<file path="config.mk">
export PLATFORM = ihp-sg13g2
export DESIGN_NAME = lms_sequencer
export DESIGN_NICKNAME = d
export VERILOG_FILES = /design/src/rtl/lms_sequencer.sv
export SDC_FILE = /design/constraint.sdc
export NUM_CORES = 1
export LEC_CHECK = 0
export BUFFER_PORTS_ARGS = -buffer_cell sg13g2_buf_2
export CAP_MARGIN = 10
export CORE_MARGIN = 35
export CORE_UTILIZATION = 60
export CTS_BUF_LIST = sg13g2_buf_4
export CTS_CLUSTER_DIAMETER = 120
export DETAILED_ROUTE_END_ITERATION = 12
export GPL_TIMING_DRIVEN = 0
export PLACE_DENSITY_LB_ADDON = 0.3
export RECOVER_POWER = 100
export REMOVE_ABC_BUFFERS = 1
export SETUP_SLACK_MARGIN = 0.5
export SYNTH_ARGS = -nofsm -noshare
export SYNTH_HDL_FRONTEND = slang
export SYNTH_SLANG_ARGS = --single-unit
</file>
<file path="constraint.sdc">
create_clock -name clk_in -period 2.4 [get_ports clk_in]
set_clock_uncertainty 0.05 [all_clocks]
set_input_delay 0.12 -clock clk_in [delete_from_list [all_inputs] [get_ports clk_in]]
set_output_delay 0.12 -clock clk_in [all_outputs]
set_load 0.05 [all_outputs]
</file>
<file path="src/rtl/lms_sequencer.sv">
// rtl/lms_sequencer.sv - control sequencer for a time-multiplexed LMS adaptive FIR datapath
// One ready_in strobe runs: sample write, filter pass, error capture, optional coefficient update pass.
module lms_sequencer #(
  parameter int NTAPS    = 32,
  parameter int ADDR_W   = 5,
  parameter int PIPE_LAT = 2
) (
  input  logic              clk_in,
  input  logic              rst_in,
  input  logic              ready_in,
  input  logic              adapt_en_in,
  output logic              sample_we_out,
  output logic [ADDR_W-1:0] wr_ptr_out,
  output logic [ADDR_W-1:0] rd_addr_out,
  output logic [ADDR_W-1:0] coef_addr_out,
  output logic              mac_clear_out,
  output logic              mac_en_out,
  output logic              err_latch_out,
  output logic              coef_we_out,
  output logic [ADDR_W-1:0] coef_wr_addr_out,
  output logic              busy_out,
  output logic              done_out,
  output logic              overrun_out
);

  typedef enum logic [2:0] {IDLE, LOAD, FILT, FFLUSH, ERR, UPD, UFLUSH, DONE} state_t;

  localparam logic [ADDR_W-1:0] TAP_LAST   = ADDR_W'(NTAPS - 1);
  localparam logic [ADDR_W-1:0] FLUSH_LAST = ADDR_W'(PIPE_LAT - 1);

  state_t            state, state_nxt;
  logic [ADDR_W-1:0] k;
  logic [ADDR_W-1:0] wr_ptr;
  logic [ADDR_W-1:0] rd_hold, coef_hold;
  logic [ADDR_W-1:0] tap_rd;
  logic              pass;
  logic              overrun;
  logic [PIPE_LAT-1:0] dl_v;
  logic [ADDR_W-1:0]   dl_a [PIPE_LAT];

  // k doubles as the flush-cycle counter; it restarts at 0 on every state change.
  always_comb begin
    state_nxt = state;
    case (state)
      IDLE:    if (ready_in) state_nxt = LOAD;
      LOAD:    state_nxt = FILT;
      FILT:    if (k == TAP_LAST) state_nxt = FFLUSH;
      FFLUSH:  if (k == FLUSH_LAST) state_nxt = ERR;
      ERR:     state_nxt = adapt_en_in ? UPD : DONE;
      UPD:     if (k == TAP_LAST) state_nxt = UFLUSH;
      UFLUSH:  if (k == FLUSH_LAST) state_nxt = DONE;
      DONE:    state_nxt = IDLE;
      default: state_nxt = IDLE;
    endcase
  end

  assign pass   = (state == FILT) || (state == UPD);
  assign tap_rd = wr_ptr - k;

  always_ff @(posedge clk_in) begin
    if (rst_in) begin
      state     <= IDLE;
      k         <= '0;
      wr_ptr    <= '0;
      rd_hold   <= '0;
      coef_hold <= '0;
      overrun   <= 1'b0;
      dl_v      <= '0;
      for (int i = 0; i < PIPE_LAT; i++) dl_a[i] <= '0;
    end else begin
      state <= state_nxt;
      if (state_nxt != state || state == IDLE) k <= '0;
      else k <= k + 1'b1;
      if (pass) begin
        rd_hold   <= tap_rd;
        coef_hold <= k;
      end
      if (state == DONE) wr_ptr <= wr_ptr + 1'b1;
      if (ready_in && state != IDLE) overrun <= 1'b1;
      // Each update read reappears as a coefficient write PIPE_LAT cycles later.
      for (int i = PIPE_LAT - 1; i > 0; i--) begin
        dl_v[i] <= dl_v[i-1];
        dl_a[i] <= dl_a[i-1];
      end
      dl_v[0] <= (state == UPD);
      dl_a[0] <= k;
    end
  end

  assign sample_we_out    = (state == LOAD);
  assign mac_clear_out    = (state == LOAD);
  assign mac_en_out       = (state == FILT);
  assign err_latch_out    = (state == ERR);
  assign done_out         = (state == DONE);
  assign busy_out         = (state != IDLE);
  assign wr_ptr_out       = wr_ptr;
  assign rd_addr_out      = pass ? tap_rd : rd_hold;
  assign coef_addr_out    = pass ? k : coef_hold;
  assign coef_we_out      = dl_v[PIPE_LAT-1];
  assign coef_wr_addr_out = dl_v[PIPE_LAT-1] ? dl_a[PIPE_LAT-1] : '0;
  assign overrun_out      = overrun;

endmodule

</file>
=== Yosys cells after proc, flatten, opt, wreduce, memory -nomap -nowiden ===
Memory sizes are Yosys's and may differ from the RTL's.
Cells that the tools add are included.

* Memories kept: 1
* Bits in latches: 0
* Bits in read-only memories: 0
* Input bits: 4
* Output and inout bits: 28
* Bits in writable memories: 10
* Word-level logic and storage cells: 44
* Flip-flop bits (word level): 26

{| class="wikitable"
|+ Memory list
! name !! words !! width !! rd ports !! clocked after memory_dff !! wr ports !! RTL line !! source
|-
| dl_a || 2 || 5 || 2 || 0 || 2 || 39 || <nowiki>logic [ADDR_W-1:0] dl_a [PIPE_LAT];</nowiki>
|}

* Multiplexer cells: 15
* Equal/unequal tests: 10
* Div/mod/pow operators: 0
* Bitwise logic cells: 2
* Add/sub/neg operators: 3
* Shifts and indexed selects: 0
* Multiply operators: 0
* Reduce and logical (&&, ||, !) cells: 6
* $lt $le $gt $ge: 0

{| class="wikitable"
|+ Operators by type and width
! operator !! count
|-
| $mux W5 || 5
|-
| $pmux W3 S8 || 1
|-
| $mux W3 || 5
|-
| $eq A3 B3 Y1 const B || 4
|-
| $add A5 B1 Y5 const B || 2
|-
| $eq A3 B2 Y1 const B || 2
|-
| $eq A5 B1 Y1 const B || 1
|-
| $eq A5 B5 Y1 const B || 1
|-
| $sub A5 B5 Y5 || 1
|-
| $eq A3 B1 Y1 const B || 1
|-
| $logic_not A3 Y1 || 1
|-
| $mux W1 || 3
|-
| $ne A3 B3 Y1 || 1
|-
| $reduce_bool A3 Y1 || 1
|-
| $logic_or A1 B1 Y1 || 2
|-
| $mux W2 || 1
|-
| $or A1 B1 Y1 || 2
|-
| $reduce_or A2 Y1 || 1
|-
| $logic_and A1 B1 Y1 || 1
|}

=== Logic depth before layout (Yosys ltp) ===
Gate-level depths: netlist (run 1).

* Depth after elaboration: 6
* Gate-level depth with buffers: 7
* Gate-level depth less buffers: 5

=== Worst setup path before layout (run 1) ===
Ideal clock, no wire load.

* Path type: flip-flop to flip-flop
* Start point: register wr_ptr[2], in the netlist wr_ptr_out[2]
* End point: register rd_hold[2]
* Cell stages (with the launch flop): 6
* Period minus slack after synthesis: 1515 ps
* Slack: 885 ps
* Data required time: 2226 ps
* Path buffers: 0
* Arrival: 1340 ps
* Setup time: 124 ps
* Cell sequence: dfrbpq_1 -> nor2b_1 -> nor2_1 -> xnor2_1 -> o21ai_1 -> nor2b_1

* Longest elaborated chain between the ends: 2

{| class="wikitable"
|+ Ends and longest elaborated chain
! element !! RTL line !! source
|-
| start, declared || 33 || <nowiki>logic [ADDR_W-1:0] wr_ptr;</nowiki>
|-
| start signal, assigned || 78 || <nowiki>if (state == DONE) wr_ptr <= wr_ptr + 1'b1;</nowiki>
|-
| $sub A5 B5 Y5 || 58 || <nowiki>assign tap_rd = wr_ptr - k;</nowiki>
|-
| $mux W5 || n/a ||
|-
| net rd_addr_out[2] || 14 || <nowiki>output logic [ADDR_W-1:0] rd_addr_out,</nowiki>
|-
| end signal, assigned || 75 || <nowiki>rd_hold <= tap_rd;</nowiki>
|-
| end, declared || 34 || <nowiki>logic [ADDR_W-1:0] rd_hold, coef_hold;</nowiki>
|}

The timed path passes the listed nets, and every way through them passes these cells.
A chain may end at the register's enable or synchronous reset.

=== Final worst setup path (run 1) ===
* Start point: register state[2]
* End point: output port rd_addr_out[4]

* Longest elaborated chain between the ends: 3
* Elaborated cells between the ends (all ways): 4
* Classes of those cells: eq/ne: 2; mux: 1; reduce/logical: 1

{| class="wikitable"
|+ Ends and longest elaborated chain
! element !! RTL line !! source
|-
| start, declared || 31 || <nowiki>state_t state, state_nxt;</nowiki>
|-
| start signal, assigned || 71 || <nowiki>state <= state_nxt;</nowiki>
|-
| $eq A3 B2 Y1 / $eq A3 B3 Y1 (equally long branches) || 57 || <nowiki>assign pass = (state == FILT) || (state == UPD);</nowiki>
|-
| $logic_or A1 B1 Y1 * || 57 ||
|-
| $mux W5 * || n/a ||
|-
| end, declared || 14 ||
|}

Every way passes the cells marked *; elsewhere a longest branch is shown, timed or not.

==> impl_metrics.toml, run 1 <==
[status]
status = "finished, final reports clean"

[floorplan]
coreArea_mm2 = 0.00538
chipHeight_um = 145
initial_utilization_pct = 63.1
num_rows = 19
taps = 0
die_w_um = 145
io_pins = 32
die_area_mm2 = 0.0211

[detailed_routing]
num_vias = 1441
drtIter0Drc = 74
viasPerCell = 5.15
ant_nets = 0
dr_wl_metal4_um = 61
routed_wl_mm = 6.14
drt_first_pass_iters = 4
metal3_length_mm = 2.59
metal2_length_mm = 3.49
drc = 0
wire_per_inst_um = 21.9

[logic_synthesis]
avgSynthCellArea_um2 = 17.5
yosys_register_bits = 36
ys_seq_area_share_pct = 52.0
synth_top_cell_by_area = "dfrbpq_1"
ys.warnings.count = 1
yosys.area_share.simple_pct = 24.2
yosys_most_used_dff = "dfrbpq_1"
syn_inst = 194
synth_compound_area_share_pct = 7.05
synth_xor_area_share_pct = 6.41
syn_area_mm2 = 0.00339
synth_area_leaders = "dfrbpq_1, nor2b_1, xnor2_1"
synth_top_area_share_pct = 52.0
synth_mux_area_share_pct = 3.79
synth_comb_area_leader = "simple AND/OR/NAND/NOR gates"
yosysUniqueCellTypes = 34

[timing]
fmax_mhz = 491
hold_violations = 0
period_share_pct = 84.9
drv_fanout = 0
slew_viol_final = 0
rsz0062_at_grt = "no"
min_period_ns = 2.04
worstMarginPinSlew_ns = 0.318
finalSetupTns_ns = 0
slew-limit-headroom_pct = 87.3
setup_viol = 0

[setup_path]
cp.required_ns = 2.23
worst-path-buf-inv = 7
r2r-end = "rd_hold[4]"
r2r_slack_ns = 0.59
critical_path_class = "flop to primary output"
critPathMaxFanout = 8
critical_path.startpoint = "state[2]"
slowest_stage = "a221oi_1"
reg2reg_depth = 12
path_cells = "buf_1, buf_1, or2_1, mux2_1, buf_1, buf_8, buf_2, buf_8, nor3_1, a221oi_1, nand2_2, buf_8"
max_stage_delay_ns = 0.22
crit_path_end_kind = "primary output"
timing.rr.start = "state[2]"
cp.arrival_ns = 1.87
path_depth = 12
crit_family = "buffers and inverters"
worstSetupEndpoint = "rd_addr_out[4]"
cp-start-kind = "flop"

[clock_network]
cts_root_buf = "buf_4"
cts_num_sinks = 36
clk_pin_slew_ns = 0.04
clk_latency_ns = 0.22
cts_buffers = 9
clockBufferDepth = 2
tritoncts = "done"
htreeDepth = 3
hold_buffers = 0

[power]
powerDensity_mw_per_mm2 = 301
cellLeakagePower_nw = 101
peakVddDrop_v = 0.00281

[final_layout]
area_delta_synth_final_pct = 19.1
n_antenna_cell = 0
drive_above_1_share_pct = 7.86
fin_nets = 282
instances_no_fill = 280
fillCellCount = 253

[placed_design]
numPortBuffers = 31
place_congestion = 0.505
dp_cells = 266
hpwlAfterDp_mm = 4.89

[global_route]
grt_pass1_vias = 1440
grt_max_degree = 9
antenna_found_initial = 0
grt_use_total_pct = 3.95
grt_pass1_wl_mm = 9.44
grt_overflow = 0

[hold_path]
min_path_type = "input port to flop"

[job]
drv_cap = 0
cells in the final DEF, fill, tap and decap left out, types with 8 or more instances in the layout:
cell	n
buf_1	45
dfrbpq_1	36
tiehi	36
nor2b_1	23
nor2_1	16
nand2_1	12
xnor2_1	12
a21oi_1	11
inv_1	10
buf_4	9
o21ai_1	8
nand2b_1	8
metrics by stage:
step | instance area [um^2] | hold slack, ns | util, % | setup slack (ns) | total power (W)
after CTS | 4110 | 0.0430 | 76.4 | 0.521 | 0.00122
after global routing | 4040 | 0.0355 | 75.2 | 0.246 | 0.00126
final | 4040 | 0.0459 | 75.2 | 0.362 | 0.00122
after global placement | 3740 | 0.198 | 69.6 | 0.883 | 0.000934
after detailed placement | 3890 | 0.200 | 72.3 | 0.439 | 0.000944
after floorplan | 3460 | 0.123 | - | 0.885 | 0.000907
power breakdown:
| group | switching [W] | internal (W) |
|---|---|---|
| sequential | 0.00000262 | 0.000823 |
| clock | 0.000136 | 0.000142 |
| combinational | 0.0000748 | 0.0000387 |
| total | 0.000214 | 0.00100 |
kinds of logic (layout without fill, tap and decap cells):
group                     after synthesis  after routing
xor gates and xnor gates               15             15
and+or+nand+nor                        91             91
buffers and inverters                  20             71
DFF                                    36             36
AOI/OAI and AO/OA                      24             24
muxes                                   7              7
other                                   1             36
how the worst min path moves through the flow:
stage,cells past startpoint,startpoint,to
floorplan,1,rst_in,rd_hold[4]
global placement,1,dl_a[0][4],dl_a[0][9]
detailed placement,1,dl_v[0],dl_v[1]
CTS,3,ready_in,overrun_out
global route,3,ready_in,overrun_out
finish,3,ready_in,overrun_out
cells in the mapped netlist, types with 3 or more instances:
master,number
dfrbpq_1,36
a21oi_1,11
buf_1,7
and2_1,7
nor2_1,16
nand2b_1,8
buf_2,3
inv_1,6
nor3_1,7
or2_1,5
xnor2_1,12
nand2_1,13
o21ai_1,8
xor2_1,3
nor2b_1,23
nand3_1,4
mux2_1,6
cell type report:
class                   instances  area, um^2  area share [%]
clock inverters                 4        21.8           0.539
flip-flops and latches         36        1760            43.6
tie cells                      36         261            6.46
repair buffers                 52         434            10.7
inverters                       6        32.7           0.808
multi-input cells             137        1400            34.6
clock buffers                   9         131            3.23
metal layers:
layer | global-route usage, % | vias to the layer above | share of wire [%]
Metal5 | 0 | - | 0
Metal4 | 0 | 0 | 0.99
Metal3 | 6.07 | 14 | 42
Metal2 | 10.2 | 627 | 57
Metal1 | - | 800 | -
sequential cells by signal, indices dropped and copies added (netlist names):
name         cells
k                5
wr_ptr_out       5
rd_hold          5
dl_a            10
overrun_out      1
state            3
dl_v             2
coef_hold        5
worst register-to-register path: stages (launching register included):
cell,delay (ns)
dfrbpq_1,0.18
buf_1,0.14
buf_1,0.18
nand2_1,0.08
mux2_1,0.13
buf_1,0.14
buf_8,0.12
buf_2,0.10
buf_8,0.09
or4_1,0.17
mux2_1,0.14
buf_1,0.08
a21oi_1,0.08
repair_timing:
item / in CTS / in global routing
gates resized for setup: 12 / 3
pin swaps: 0 / 2
setup buffers: 0 / 1
endpoints found under the setup margin: 3 / 1
Power figures use the tool's default switching activity.
==> inputs of run 2 (changes only) <==
CORE_UTILIZATION = 52   (was 60)
clock period = 1.6 ns   (was 2.4 ns; I/O delays follow)
==> impl_metrics.toml, run 2 (synthesis gave the netlist of run 1 again) <==
[status]
status = "finished, final reports clean"

[job]
drv_cap = 0

[final_layout]
instances_no_fill = 318
top_register = "dl_a"
n_antenna_cell = 0
largest_register_ffs = 10
fin_nets = 320
area_delta_synth_final_pct = 40.1
mostFrequentLayoutCells = "buf_1, tiehi, dfrbpq_1"
drive_above_1_share_pct = 18.9
layout_commonest_cell = "buf_1"

[setup_path]
reg2reg_depth = 12
critPathMaxFanout = 7
cp-start-kind = "flop"
r2r-end = "rd_hold[4]"
critical_path_class = "flop to flop"
timing.rr.start = "state[2]"
crit_path_end_kind = "flop"
r2r_slack_ns = 0.06
critical_path.startpoint = "state[2]"
cp.arrival_ns = 1.59
cp.required_ns = 1.65

[clock_network]
cts_num_sinks = 36
htreeDepth = 3
clk_pin_slew_ns = 0.04
clockBufferDepth = 2
cts_root_buf = "buf_4"
tritoncts = "done"
clk_latency_ns = 0.22
cts_buffers = 9

[detailed_routing]
num_vias = 1570
drc = 0
routed_wl_mm = 6.83
wire_per_inst_um = 21.5
drt_first_pass_iters = 4
ant_nets = 0
drtIter0Drc = 86
viasPerCell = 4.94

[timing]
worstMarginPinSlew_ns = 0.297
fmax_mhz = 650
rsz0062_at_grt = "yes"
period_share_pct = 96.1
slew-limit-headroom_pct = 88.2
finalSetupTns_ns = 0
slew_viol_final = 0
worst_slack_ns = 0.0624
setup_viol = 0
holdWs_ns = 0.113
drv_fanout = 0
hold_violations = 0
min_period_ns = 1.54

[floorplan]
initial_utilization_pct = 55.7
num_rows = 20
die_w_um = 151
chipHeight_um = 151
coreArea_mm2 = 0.00610
die_area_mm2 = 0.0227
io_pins = 32
taps = 0

[placed_design]
numPortBuffers = 31
place_ws_ns = 0.0539
dp_cells = 265
hpwlAfterDp_mm = 4.66
place_congestion = 0.515

[hold_path]
min_path_type = "input port to flop"
whs_path_depth = 3
hp-start = "rst_in"
min_to = "dl_a[0][9]"

[global_route]
grt_overflow = 0
antenna_found_initial = 0
grt_pass1_wl_mm = 10.4
grt_pass1_vias = 1622
grt_use_total_pct = 4.17
grt_max_degree = 9

[power]
peakVddDrop_v = 0.00315
report.power.total_w = 0.00191
powerDensity_mw_per_mm2 = 402
cellLeakagePower_nw = 121
## run 2: worst max path at each step
stage,end,slack (ns),cells past startpoint
detailed placement,rd_addr_out[4],0.05,9
global placement,rd_addr_out[4],0.12,6
global route,rd_hold[4],-0.007,12
finish,rd_hold[4],0.06,12
CTS,rd_addr_out[4],0.13,9
floorplan,rd_hold[2],0.09,5
## run 2: metal layers
layer	part of all wire, %	routed length (um)	global-route usage [%]
Metal2	55	3750	10.6
Metal5	0	0	0
Metal4	3.1	210	0.100
Metal3	42	2870	6.42
## run 2: worst max-delay path, cell delays in order (launching register included)
cell,delay [ns]
dfrbpq_1,0.19
buf_8,0.08
or2_1,0.10
mux2_1,0.14
buf_8,0.10
buf_4,0.09
nor3_1,0.12
a221oi_1,0.15
buf_1,0.10
buf_1,0.07
buf_1,0.08
buf_2,0.08
a21oi_2,0.06
## run 2: report_power, final
part	internal [W]	total (W)	switching [W]
Sequential	0.00124	0.00124	0.00000456
Combinational	0.000122	0.000252	0.000130
Clock	0.000213	0.000417	0.000204
Total	0.00157	0.00191	0.000339
## run 2: through the flow
stage                     instance area, um^2  util [%]
after CTS                                4680      76.7
after global placement                   3740      61.4
after global routing                     4760      78.0
after detailed placement                 3880      63.7
after floorplan                          3460         -
final                                    4760      78.0
## run 2: cell type report
type	instances	area (um^2)
clock inverter	4	21.8
fill	256	1340
sequential	36	1770
timing repair buffer	90	1070
multi-input combinational	137	1470
clock buffer	9	131
tie	36	261
inverter	6	32.7
## run 2: repair_timing
action	4_1_cts	5_1_grt
setup endpoints to repair	32	37
endpoints found under the hold margin	1	1
setup buffers	29	9
hold buffers	1	1
pin swaps	19	9
resized for setup	70	11
==> inputs of run 3 (changes only) <==
MAX_ROUTING_LAYER = Metal4   (was unset)
==> impl_metrics.toml, run 3 (synthesis gave the netlist of run 1 again) <==
[global_route]
grt_pass1_wl_mm = 10.5
grt_overflow = 0
grt_pass1_vias = 1615
antenna_found_initial = 0
grt_use_total_pct = 5.79
grt_max_degree = 9

[floorplan]
io_pins = 32
num_rows = 20
initial_utilization_pct = 55.7
die_area_mm2 = 0.0227
chipHeight_um = 151
die_w_um = 151
taps = 0
coreArea_mm2 = 0.00610

[setup_path]
slowest_stage = "a221oi_1"
critPathMaxFanout = 8
max_stage_delay_ns = 0.23
path_cells = "buf_4, nor2b_1, a221oi_1, buf_2, or2_1, a221oi_1, buf_1, buf_1, buf_1, buf_2, a21oi_2"
path_common_cell = "buf_1"
cp-start-kind = "flop"
cp.arrival_ns = 1.61
crit_path_end_kind = "flop"
cp.required_ns = 1.65
critical_path_class = "flop to flop"

[clock_network]
clk_latency_ns = 0.23
clockBufferDepth = 2
clk_pin_slew_ns = 0.04
htreeDepth = 3
cts_num_sinks = 36
cts_root_buf = "buf_4"
cts_buffers = 9
tritoncts = "done"

[detailed_routing]
num_vias = 1607
highest_layer = "Metal4"
metal3_length_mm = 2.96
viasPerCell = 5.01
drtIter0Drc = 84
ant_nets = 0
metal2_length_mm = 4.00
drt_first_pass_iters = 4
drc = 0
routed_wl_mm = 7.22
wire_per_inst_um = 22.5
dr_wl_metal4_um = 257

[job]
drv_cap = 0

[power]
peakVddDrop_v = 0.00233
cellLeakagePower_nw = 124
powerDensity_mw_per_mm2 = 412

[timing]
setup_viol = 0
finalSetupTns_ns = 0
slew-limit-headroom_pct = 88.3
min_period_ns = 1.56
rsz0062_at_grt = "yes"
drv_fanout = 0
period_share_pct = 97.4
hold_violations = 0
worstMarginPinSlew_ns = 0.292
slew_viol_final = 0
fmax_mhz = 642

[hold_path]
min_path_type = "input port to flop"

[final_layout]
largest_register_ffs = 10
mostFrequentLayoutCells = "buf_1, tiehi, dfrbpq_1"
top_register = "dl_a"
drive_above_1_share_pct = 15.6
fin_nets = 323
layout_commonest_cell = "buf_1"
utilization_pct = 75.6
area_delta_synth_final_pct = 35.7
n_antenna_cell = 0
fillCellCount = 272

[placed_design]
numPortBuffers = 31
hpwlAfterDp_mm = 4.66
place_congestion = 0.638

[status]
status = "finished, final reports clean"
[run 3: changes by cell type in the layout (fill, tap and decap cells not counted), moves of 3 or more]
cell and change:
nor3_1 +4, buf_1 +8, nor3_2 -4, buf_4 -3, buf_2 +4, buf_8 -5
[run 3: worst paths after layout]
check / start / to / slack (ns) / depth (start not counted)
worst max-delay path: k[1] / rd_hold[4] / 0.04 / 11
worst min-delay path: rst_in / dl_a[0][9] / 0.11 / 3
worst min register to register: dl_a[0][4] / dl_a[0][9] / 0.21 / 1
worst max register to register: k[1] / rd_hold[4] / 0.04 / 11
[run 3: layer usage]
layer | GRT usage, % | up-vias
Metal5 | - | -
Metal4 | 0.100 | 0
Metal3 | 6.53 | 46
Metal2 | 10.6 | 685
Metal1 | - | 876
[run 3: metrics by stage]
stage                     setup WS (ns)  total power (W)  cells  cell area (um^2)  hold slack, ns
final                            0.0420          0.00190    321              4610           0.112
after global placement            0.116          0.00140    246              3740           0.198
after global routing            -0.0417          0.00197    321              4610           0.129
after CTS                         0.125          0.00191    308              4680         0.00255
after detailed placement         0.0539          0.00142    265              3880           0.199
after floorplan                  0.0853          0.00136    215              3460          0.0827
[run 3: final cells by class]
cell class | instances | area, um^2 | share of cell area [%]
Multi-Input combinational cell | 137 | 1430 | 31.1
Sequential cell | 36 | 1770 | 38.4
Inverter | 6 | 32.7 | 0.709
Clock buffer | 9 | 131 | 2.84
Tie cell | 36 | 261 | 5.67
Clock inverter | 4 | 21.8 | 0.473
Timing Repair Buffer | 93 | 962 | 20.9
[run 3: what timing repair did]
action / 4_1_cts / 5_1_grt
gates resized for setup: 70 / 12
setup buffers: 29 / 12
hold buffers: 1 / 1
hold endpoints to repair: 1 / 1
setup endpoints to repair: 32 / 37
pin swaps: 19 / 9
[run 3: report_power, final]
part	internal (W)	total [W]	switching [W]
sequential	0.00124	0.00124	0.00000464
combinational	0.000108	0.000236	0.000127
clock	0.000213	0.000421	0.000208
[run 3: worst max-delay path, delay by kind of cell, from the launching register on]
kind                   cells  cell delay, ns
buffers and inverters      6            0.60
AOI/OAI and AO/OA          3            0.34
and+or+nand+nor            2            0.24
DFF                        1            0.22
